==> config.mk <==
export PLATFORM = asap7
export DESIGN_NAME = pwm_generator
export DESIGN_NICKNAME = d
export VERILOG_FILES = /design/src/rtl/pwm_generator.sv
export SDC_FILE = /design/constraint.sdc
export NUM_CORES = 1
export LEC_CHECK = 0
export ABC_AREA = 1
export BUFFER_PORTS_ARGS = -buffer_cell BUFx4_ASAP7_75t_R
export CAP_MARGIN = 20
export CORE_MARGIN = 1
export CORE_UTILIZATION = 55
export CORNER = WC
export CTS_CLUSTER_DIAMETER = 50
export DETAILED_ROUTE_END_ITERATION = 10
export PLACE_DENSITY = 0.77
export SLEW_MARGIN = 40
export SYNTH_ARGS = -nofsm -noshare
export SYNTH_HDL_FRONTEND = slang
export SYNTH_SLANG_ARGS = --single-unit
==> constraint.sdc <==
# times in ps, capacitances in fF
create_clock -name clk -period 475 [get_ports clk]
set_input_delay 0 -clock clk [delete_from_list [all_inputs] [get_ports clk]]
set_output_delay 0 -clock clk [all_outputs]
set_load 10 [all_outputs]
==> src/rtl/pwm_generator.sv <==
// PWM generator: optional prescaler, cycle counter, and duty/period shadow registers.
// Shadow registers load only at cycle boundaries. Output is registered, with one clock from cnt to pin.
module pwm_generator #(
  parameter int WIDTH   = 8,
  parameter int CLK_DIV = 1
) (
  input  logic             clk,
  input  logic             rst,
  input  logic             enable,
  input  logic [WIDTH-1:0] duty,
  input  logic [WIDTH-1:0] period,
  output logic             pwm_out
);

  localparam int PW = (CLK_DIV > 1) ? $clog2(CLK_DIV) : 1;
  localparam logic [PW-1:0] PRESC_LAST = PW'(CLK_DIV - 1);

  logic [PW-1:0]    presc;
  logic [WIDTH-1:0] cnt;
  logic [WIDTH-1:0] duty_act;
  logic [WIDTH-1:0] period_act;
  logic             tick;

  assign tick = (presc == PRESC_LAST);

  always_ff @(posedge clk or posedge rst) begin
    if (rst) begin
      presc      <= '0;
      cnt        <= '0;
      pwm_out    <= 1'b0;
      duty_act   <= '0;
      period_act <= '1;
    end else if (!enable) begin
      // Track live inputs so the first cycle after enable uses current settings
      presc      <= '0;
      cnt        <= '0;
      pwm_out    <= 1'b0;
      duty_act   <= duty;
      period_act <= period;
    end else begin
      pwm_out <= (cnt < duty_act);
      if (tick) begin
        presc <= '0;
        // >= rather than == so a shrunken period can never strand cnt above it
        if (cnt >= period_act) begin
          cnt        <= '0;
          duty_act   <= duty;
          period_act <= period;
        end else begin
          cnt <= cnt + WIDTH'(1);
        end
      end else begin
        presc <= presc + PW'(1);
      end
    end
  end

endmodule

# Yosys cells after proc, flatten, opt, wreduce, memory -nomap -nowiden
# Cells that the tools add are included.
[classes] n_addsub=2 magnitude_cmp=2 n_eq_ne=2 n_mux=12 n_reduce_logical=1
[op_table] cell="2-to-1 mux 8 bit" count=9
[op_table] cell="adder 8 x 1 -> 8 bit (second input constant)" count=1
[op_table] cell="greater-or-equal comparator 8 bit" count=1
[op_table] cell="less-than comparator 8 bit" count=1
[op_table] cell="2-to-1 mux 1 bit" count=3
[op_table] cell="!= test 2 x 1 -> 1 bit (second input constant)" count=1
[op_table] cell="!= test 2 bit (second input constant)" count=1
[op_table] cell="AND reduction 2 bit" count=1
[op_table] cell="adder 1 bit (second input constant)" count=1
[totals] elab_cells=24 out_inout_bits=1 reg_bits=26

# Depth between registers and ports, before layout
# Gate-level depths: netlist (run 1).
[depth] ltp_word=4 mapped_depth=9 mapped_depth_nobuf=8

# Worst setup path before layout (run 1)
# Ideal clock, no wire load.
[synth_path] path_kind="register to register" from="register cnt[7]" to="register duty_act[5]" setup_time_ps=35.4 t_required_ps=439.6 synth_period_minus_slack_ps=417.8 arrival_time_ps=382.4 stages_incl_launch_ff=9 path_slack_ps=57.2 cell_sequence="DFFASRHQNx1 INVx1 NOR2x1 OAI21x1 NOR2x2 INVx5 BUFx12f OAI21x1 NAND2x2"
[synth_via] elab_chain_len=3
[synth_rtl] element="start: declaration" line="19" source="logic [WIDTH-1:0] cnt;"
[synth_rtl] element="start signal: assignment" line="50" source="cnt <= cnt + WIDTH'(1);"
[synth_rtl] element="greater-or-equal comparator 8 bit" line="45" source="if (cnt >= period_act) begin"
[synth_rtl] element="!= test 2 x 1 -> 1 bit (no line)"
[synth_rtl] element="AND reduction 2 bit (no line)"
[synth_rtl] element="end signal: assignment" line="38" source="duty_act <= duty;"
[synth_rtl] element="end signal: assignment" line="47" source="duty_act <= duty;"
[synth_rtl] element="end: declaration" line="20" source="logic [WIDTH-1:0] duty_act;"
# No other way between the ends.
# A chain may end at the register's enable or synchronous reset.

# Worst setup path after layout (run 1)
[layout_path] from="register cnt[7]" to="register duty_act[3]"
# Same word-level chain as after synthesis.

==> reports/qor.yml, run 1 <==
outcome:
  status: "finished clean"
clock_tree:
  clk_latency_ps: 75
  post_cts_resized: 0
  cts_buffers: 3
  clk_path_buf_depth: 2
  cts_root_buffer: "BUFx2"
  cts_sinks: 25
  cts_tree: "done"
  cts.clk_slew.worst_paths_ps: 66
  cts-htree-levels: 1
sta:
  slew_headroom_pct: 61.79
  hold_viol: 0
  post-route-period-util_pct: 96.05
  drv_slew: 0
  layout_min_cycle_time_ps: 456.2
  rsz0062_at_grt: "no"
  max_freq_mhz: 2192
  tns_ps: 0
  fin_ws_ps: 18.75
  fin_skew_ps: 7.754
  worst_pin_slew_ps: 122.3
  finalSetupViolCount: 0
worst_setup_path:
  required_ps: 525
  max_stage_delay_ps: 138
  path_cells: "INVx1 > NOR2x1 > OAI21x1 > NOR2x2 > INVx5 > OAI21x1 > BUFx2 > NAND2x1"
  slowest_stage: "DFFASRHQNx1"
  regToRegStartpoint: "cnt[7]"
  startpoint: "cnt[7]"
  cp_max_fo: 16
  start_kind: "flip-flop"
  crit_type: "flip-flop to flip-flop"
  arrival_ps: 506
  cp-end-kind: "flip-flop"
  cpMostUsedCell: "OAI21x1"
logic_synthesis:
  ys_warn_count: 1
  netlist_area_um2: 27.64
  synth_area_leaders: "DFFASRHQNx1 34%, NAND3x1 10%, OAI21x1 9.3%"
  ys_types: 27
  syn_inst: 192
  synthDominantCellAreaShare_pct: 34.28
  syn_area_per_cell_um2: 0.1440
  synth_seq_area_share_pct: 34.28
  synth_top_area_cell: "DFFASRHQNx1"
  synth_seq_cells: 25
die:
  die_h_um: 9.089
  num_rows: 25
  initial_core_util_pct: 58.34
  ioPinCount: 20
  coreArea_um2: 47.39
  die_w_um: 9.089
  die_area_um2: 82.61
drt:
  vias_per_cell: 5.585
  drt-total-wl_um: 452
  drcViolationCount: 0
  detail_route.wl_per_cell_um: 1.370
  num_vias: 1843
  drt_iter0_drc: 25
  dr.pass1.iters: 4
  detail-route-antenna-nets: 0
placed_design:
  port_buffers: 19
  pre_cts_slack_ps: 47.33
  dpl-instance-area_um2: 31.55
  dp_hpwl_um: 323
  place_congestion: 0.4914
power:
  power_density_nw_per_um2: 3120
  total_power_mw: 0.1091
  leakage_nw: 314.2
  vdd_drop_max_mv: 1.186
hold_path:
  worstHoldStart: "period[2]"
  holdCritPathClass: "primary input to flip-flop"
job:
  cap_violations: 0
global_route:
  grt_pass1_vias: 1734
  grt_pass1_wl_um: 781
  grt_use_total_pct: 7.617
  overflow: 0
  grt_max_degree: 26
layout:
  area_delta_synth_final_pct: 26.53
  multi_input_area_um2: 15.53
  postLayoutCellArea_um2: 34.98
  diodes: 0
  final_nets: 300
  fill_cells: 238
  drive_gt1_share_pct: 37.14
  seqCellArea_um2: 9.477
worst paths after layout:
kind	slack [ps]	endpoint	depth (start not counted)
max	19	duty_act[3]	8
min	0.2	period_act[2]	5
max reg2reg	19	duty_act[3]	8
min reg2reg	111	cnt[7]	1
max in group asynchronous	330	period_act[7]	7
min in group asynchronous	14	cnt[1]	5
per-layer routing:
| layer | vias to the layer above | wire length [um] | GRT usage [%] |
|---|---|---|---|
| M4 | 13 | 29 | 2.172 |
| M1 | 750 | - | - |
| M2 | 1003 | 188 | 18.10 |
| M5 | 0 | 14 | 2.002 |
| M3 | 77 | 220 | 14.80 |
| M6 | 0 | 0 | 0 |
| M7 | - | 0 | 0 |
placed cells by master, fill, tap and decap left out, drive strengths merged:
| cell type | netlist | final |
|---|---|---|
| AND2 | 2 | 2 |
| AND3 | 4 | 4 |
| AO21 | 1 | 1 |
| AOI21 | 7 | 7 |
| AOI211 | 1 | 1 |
| AOI22 | 3 | 3 |
| BUF | 9 | 73 |
| DFFASRHQN | 25 | 25 |
| INV | 29 | 29 |
| MAJ | 1 | 1 |
| NAND2 | 32 | 32 |
| NAND3 | 18 | 18 |
| NOR2 | 20 | 20 |
| OAI21 | 22 | 22 |
| OAI22 | 1 | 1 |
| OR3 | 2 | 2 |
| TIEHI | 1 | 25 |
| XNOR2 | 6 | 6 |
| XOR2 | 8 | 8 |
worst max-delay path: cells and delay by family (launching register included):
family | cells | cell delay, ps
DFF | 1 | 138
buffers and inverters | 3 | 138
and+or+nand+nor | 3 | 98
AOI/OAI and AO/OA | 2 | 53
cells in the mapped netlist, drive strengths merged:
cell and count:
INV 29, TIEHI 1, OAI21 22, AND2 2, AO21 1, BUF 9
AND3 4, MAJ 1, AOI22 3, AOI211 1, DFFASRHQN 25, AOI21 7
XNOR2 6, OAI22 1, NAND3 18, XOR2 8, OR3 2, NAND2 32
NOR2 20
kinds of logic after synthesis:
group                      after synthesis  synth area share, %
AOI/OAI and AO/OA                       35                15.30
other                                    1               0.1582
buffers and inverters                   38                9.388
DFF                                     25                34.28
and+or+nand+nor                         78                32.17
adders and majority gates                1               0.4747
xor gates and xnor gates                14                8.228
area by class of cell:
class / instances / area share, %
multi-input cells: 128 / 44.39
well taps: 50 / 4.168
inverters: 29 / 3.877
tie cells: 25 / 3.126
repair buffers: 69 / 16.51
flip-flops and latches: 25 / 27.09
clock buffers: 4 / 0.8337
power by group:
group	internal [mW]	switching, mW	total [mW]	leakage (nW)
Clock	0.00671	0.0147	0.0214	3.77
Sequential	0.0404	0.00408	0.0446	55.6
Combinational	0.0197	0.0231	0.0431	255
stage by stage:
step           instances  utilization [%]  hold WS [ps]
5_1_grt              330            73.82        0.1911
2_1_floorplan        216                -       -0.1080
6_report             330            73.82        0.2300
3_3_place_gp         285            66.58         40.51
3_5_place_dp         285            66.58         40.97
4_1_cts              326            72.89       0.01286
state kept, by name, summed over array words and instances (netlist names):
register and count:
pwm_out 1, duty_act 8, cnt 8, period_act 8
repair_timing:
action	4_1_cts	5_1_grt
hold endpoints to repair	42	10
hold buffers	37	2
setup buffers	0	0
Note: power is estimated with default switching activity, not from simulation.
==> run 2, diff against run 1 <==
- ABC_AREA: 1 -> not set
- PLACE_DENSITY: 0.77 -> 0.79
==> reports/qor.yml, run 2 <==
worst_setup_path:
  crit_type: "flip-flop to flip-flop"  # unchanged
  reg2reg_depth: 5  # was 8
  cp_max_fo: 16  # unchanged
  required_ps: 522  # was 525 ps
  worstReg2RegEnd: "duty_act[3]"  # unchanged
  arrival_ps: 508  # was 506 ps
  regToRegStartpoint: "cnt[0]"  # was cnt[7]
  cp-end-kind: "flip-flop"  # unchanged
  r2r_setup_slack_ps: 14  # was 19 ps
  start_kind: "flip-flop"  # unchanged
power:
  vdd_drop_max_mv: 1.224  # was 1.186 mV
  p_comb_share_pct: 26.9  # was 39.5%
  p_clk_share_pct: 23.0  # was 19.6%
  power_density_nw_per_um2: 3245  # was 3120 nW/um2
  leakage_nw: 257.3  # was 314.2 nW
  p_int_mw: 0.06198  # was 0.06687 mW
  p_sw_mw: 0.02701  # was 0.04194 mW
  total_power_mw: 0.08924  # was 0.1091 mW
  power_frac_seq_pct: 50.0  # was 40.9%
  switching_share_pct: 30.26  # was 38.44%
die:
  die_area_um2: 65.01  # was 82.61 um2
  ioPinCount: 20  # unchanged
  initial_core_util_pct: 56.80  # was 58.34%
  die_h_um: 8.063  # was 9.089 um
  coreArea_um2: 35.60  # was 47.39 um2
  num_rows: 22  # was 25
  die_w_um: 8.063  # was 9.089 um
clock_tree:
  cts.clk_slew.worst_paths_ps: 63  # was 66 ps
  cts_tree: "done"  # unchanged
  clk_latency_ps: 73  # was 75 ps
  cts_sinks: 25  # unchanged
  cts-htree-levels: 1  # unchanged
  clk_path_buf_depth: 2  # unchanged
  cts_buffers: 3  # unchanged
  cts_root_buffer: "BUFx2"  # unchanged
  postCtsSetupRepairBufs: 0  # unchanged
global_route:
  grt_max_degree: 26  # unchanged
  grt_use_m2_pct: 13.42  # was 18.10%
  grt_use_total_pct: 7.336  # was 7.617%
  grt_util_m3_pct: 17.44  # was 14.80%
  grt_pass1_wl_um: 619  # was 781 um
  grtUsagem4_pct: 1.699  # was 2.172%
  grt-busiest-layer: "M3"  # was M2
  grt_pass1_vias: 1503  # was 1,734
  overflow: 0  # unchanged
layout:
  postLayoutCoreUtil_pct: 77.23  # was 73.82%
  fin_cells: 260  # was 330
  layout_commonest_cell: "BUFx2"  # unchanged
  diodes: 0  # unchanged
  final_cell_mix: "44 x BUFx2, 25 x NAND2x1, 25 x DFFASRHQNx1, 25 x TIEHIx1, 19 x BUFx4"  # was 49 x BUFx2, 26 x INVx1, 25 x DFFASRHQNx1, 25 x TIEHIx1, 22 x OAI21x1
  area_delta_synth_final_pct: 35.98  # was 26.53%
  top_regs: "cnt (8), duty_act (8), period_act (8)"  # unchanged
  drive_gt1_share_pct: 48.15  # was 37.14%
  postLayoutCellArea_um2: 27.50  # was 34.98 um2
  final_nets: 236  # was 300
sta:
  drv_slew: 0  # unchanged
  hold_viol: 0  # unchanged
  worst_pin_slew_ps: 174.0  # was 122.3 ps
  finalSetupViolCount: 0  # unchanged
  rsz0062_at_grt: "no"  # unchanged
  layout_min_cycle_time_ps: 460.8  # was 456.2 ps
  post-route-period-util_pct: 97.02  # was 96.05%
  fin_skew_ps: 7.652  # was 7.754 ps
  slew_headroom_pct: 45.63  # was 61.79%
  tns_ps: 0  # unchanged
  max_freq_mhz: 2170  # was 2192 MHz
placed_design:
  dp_cells: 218  # was 285
  port_buffers: 19  # unchanged
  dpl-instance-area_um2: 24.25  # was 31.55 um2
  place_congestion: 0.4791  # was 0.4914
  dp_hpwl_um: 251.3  # was 323 um
logic_synthesis:
  synth_area_leaders: "DFFASRHQNx1 47%, OA22x2 12%, NAND2x1 11%"  # was DFFASRHQNx1 34%, NAND3x1 10%, OAI21x1 9.3%
  synth_top_area_cell: "DFFASRHQNx1"  # unchanged
  synth.top_cells.by_count: "25 x DFFASRHQNx1, 25 x NAND2x1, 17 x INVx1, 17 x OA22x2, 6 x MAJx2"  # was 27 x INVx1, 25 x DFFASRHQNx1, 22 x OAI21x1
  ys_types: 23  # was 27
  synth_seq_cells: 25  # unchanged
  ys_warn_count: 1  # unchanged
  synthDominantCellAreaShare_pct: 46.86  # was 34.28%
  synth_ff_type: "DFFASRHQNx1"  # unchanged
  syn_area_per_cell_um2: 0.1544  # was 0.1440 um2
  synth_seq_area_share_pct: 46.86  # was 34.28%
  syn_inst: 131  # was 192
  ys_async_sr_fraction_pct: 100.0  # unchanged
  netlist_area_um2: 20.22  # was 27.64 um2
drt:
  wl_m3_um: 212  # was 220 um
  wl_m4_um: 28  # was 29 um
  drt_iter0_drc: 40  # was 25
  num_vias: 1480  # was 1,843
  vias_per_cell: 5.692  # was 5.585
  dr.pass1.iters: 2  # was 4
  drt-m2-wl_um: 125  # was 188 um
  drt-total-wl_um: 381  # was 452 um
  detail-route-antenna-nets: 0  # unchanged
  drcViolationCount: 0  # unchanged
  detail_route.wl_per_cell_um: 1.465  # was 1.370 um
outcome:
  status: "finished clean"  # unchanged
hold_path:
  holdCritPathClass: "primary input to async pin"  # was primary input to flip-flop
job:
  cap_violations: 0  # unchanged
-- run 2: area by class of cell --
| type | count | area (um2) |
|---|---|---|
| Sequential cell | 25 | 9.477 |
| Tap cell | 44 | 1.283 |
| Clock buffer | 4 | 0.2916 |
| Tie cell | 25 | 1.094 |
| Multi-Input combinational cell | 83 | 9.375 |
| Fill cell | 203 | 8.106 |
| Timing Repair Buffer | 62 | 5.234 |
| Inverter | 17 | 0.7436 |
-- run 2: power groups by stage --
stage | sequential (mW) | combinational [mW] | clock (mW)
6_report | 0.0446 | 0.0240 | 0.0206
5_1_grt | 0.0449 | 0.0251 | 0.0221
4_1_cts | 0.0447 | 0.0230 | 0.0208
3_5_place_dp | 0.0458 | 0.0193 | 0
3_3_place_gp | 0.0458 | 0.0190 | 0
2_1_floorplan | 0.0454 | 0.0153 | 0
-- run 2: how the worst max path moves through the flow --
stage | cells after the start | end | startpoint | slack, ps
finish | 5 | duty_act[3] | cnt[0] | 14
global route | 5 | duty_act[3] | cnt[1] | 3
CTS | 6 | cnt[3] | period_act[6] | 8
detailed placement | 6 | cnt[3] | period_act[6] | 17
global placement | 6 | cnt[3] | period_act[6] | 21
floorplan | 8 | duty_act[0] | cnt[7] | 14
-- run 2: critical path, cell delays in order (launching register included) --
cell and delay, ps:
DFFASRHQNx1 124, OA211x2 72, OA22x2 42, MAJx2 49, NOR2x1 87, OA22x2 59
-- run 2: metal layers --
| layer | vias to the layer above | part of all wire (%) |
|---|---|---|
| M1 | 579 | - |
| M2 | 817 | 33 |
| M3 | 69 | 56 |
| M4 | 15 | 7.3 |
| M5 | 0 | 4.2 |
| M6 | 0 | 0 |
| M7 | - | 0 |
-- run 2: logic make-up after synthesis --
kind of cell             Yosys count  synth area share [%]
AO/OA/AOI/OAI                     30                 19.75
XOR/XNOR                           6                 4.903
adder cells (fa/ha/maj)            6                 3.893
buffers and inverters             23                 7.066
flip-flops                        25                 46.86
other                              1                0.2163
AND/OR/NAND/NOR                   40                 17.30
-- run 2: metrics by stage --
stage	hold slack (ps)	setup WS, ps
after detailed placement	52.99	17.34
after CTS	8.208	7.537
after global routing	7.289	2.770
after floorplan	15.61	14.42
after global placement	52.58	21.35
final	8.670	14.18
-- run 2: timing repair --
item                                   CTS  global route
hold buffers                            34             1
setup endpoints to repair                0            21
endpoints found under the hold margin   34             3
resized for setup                        0             1
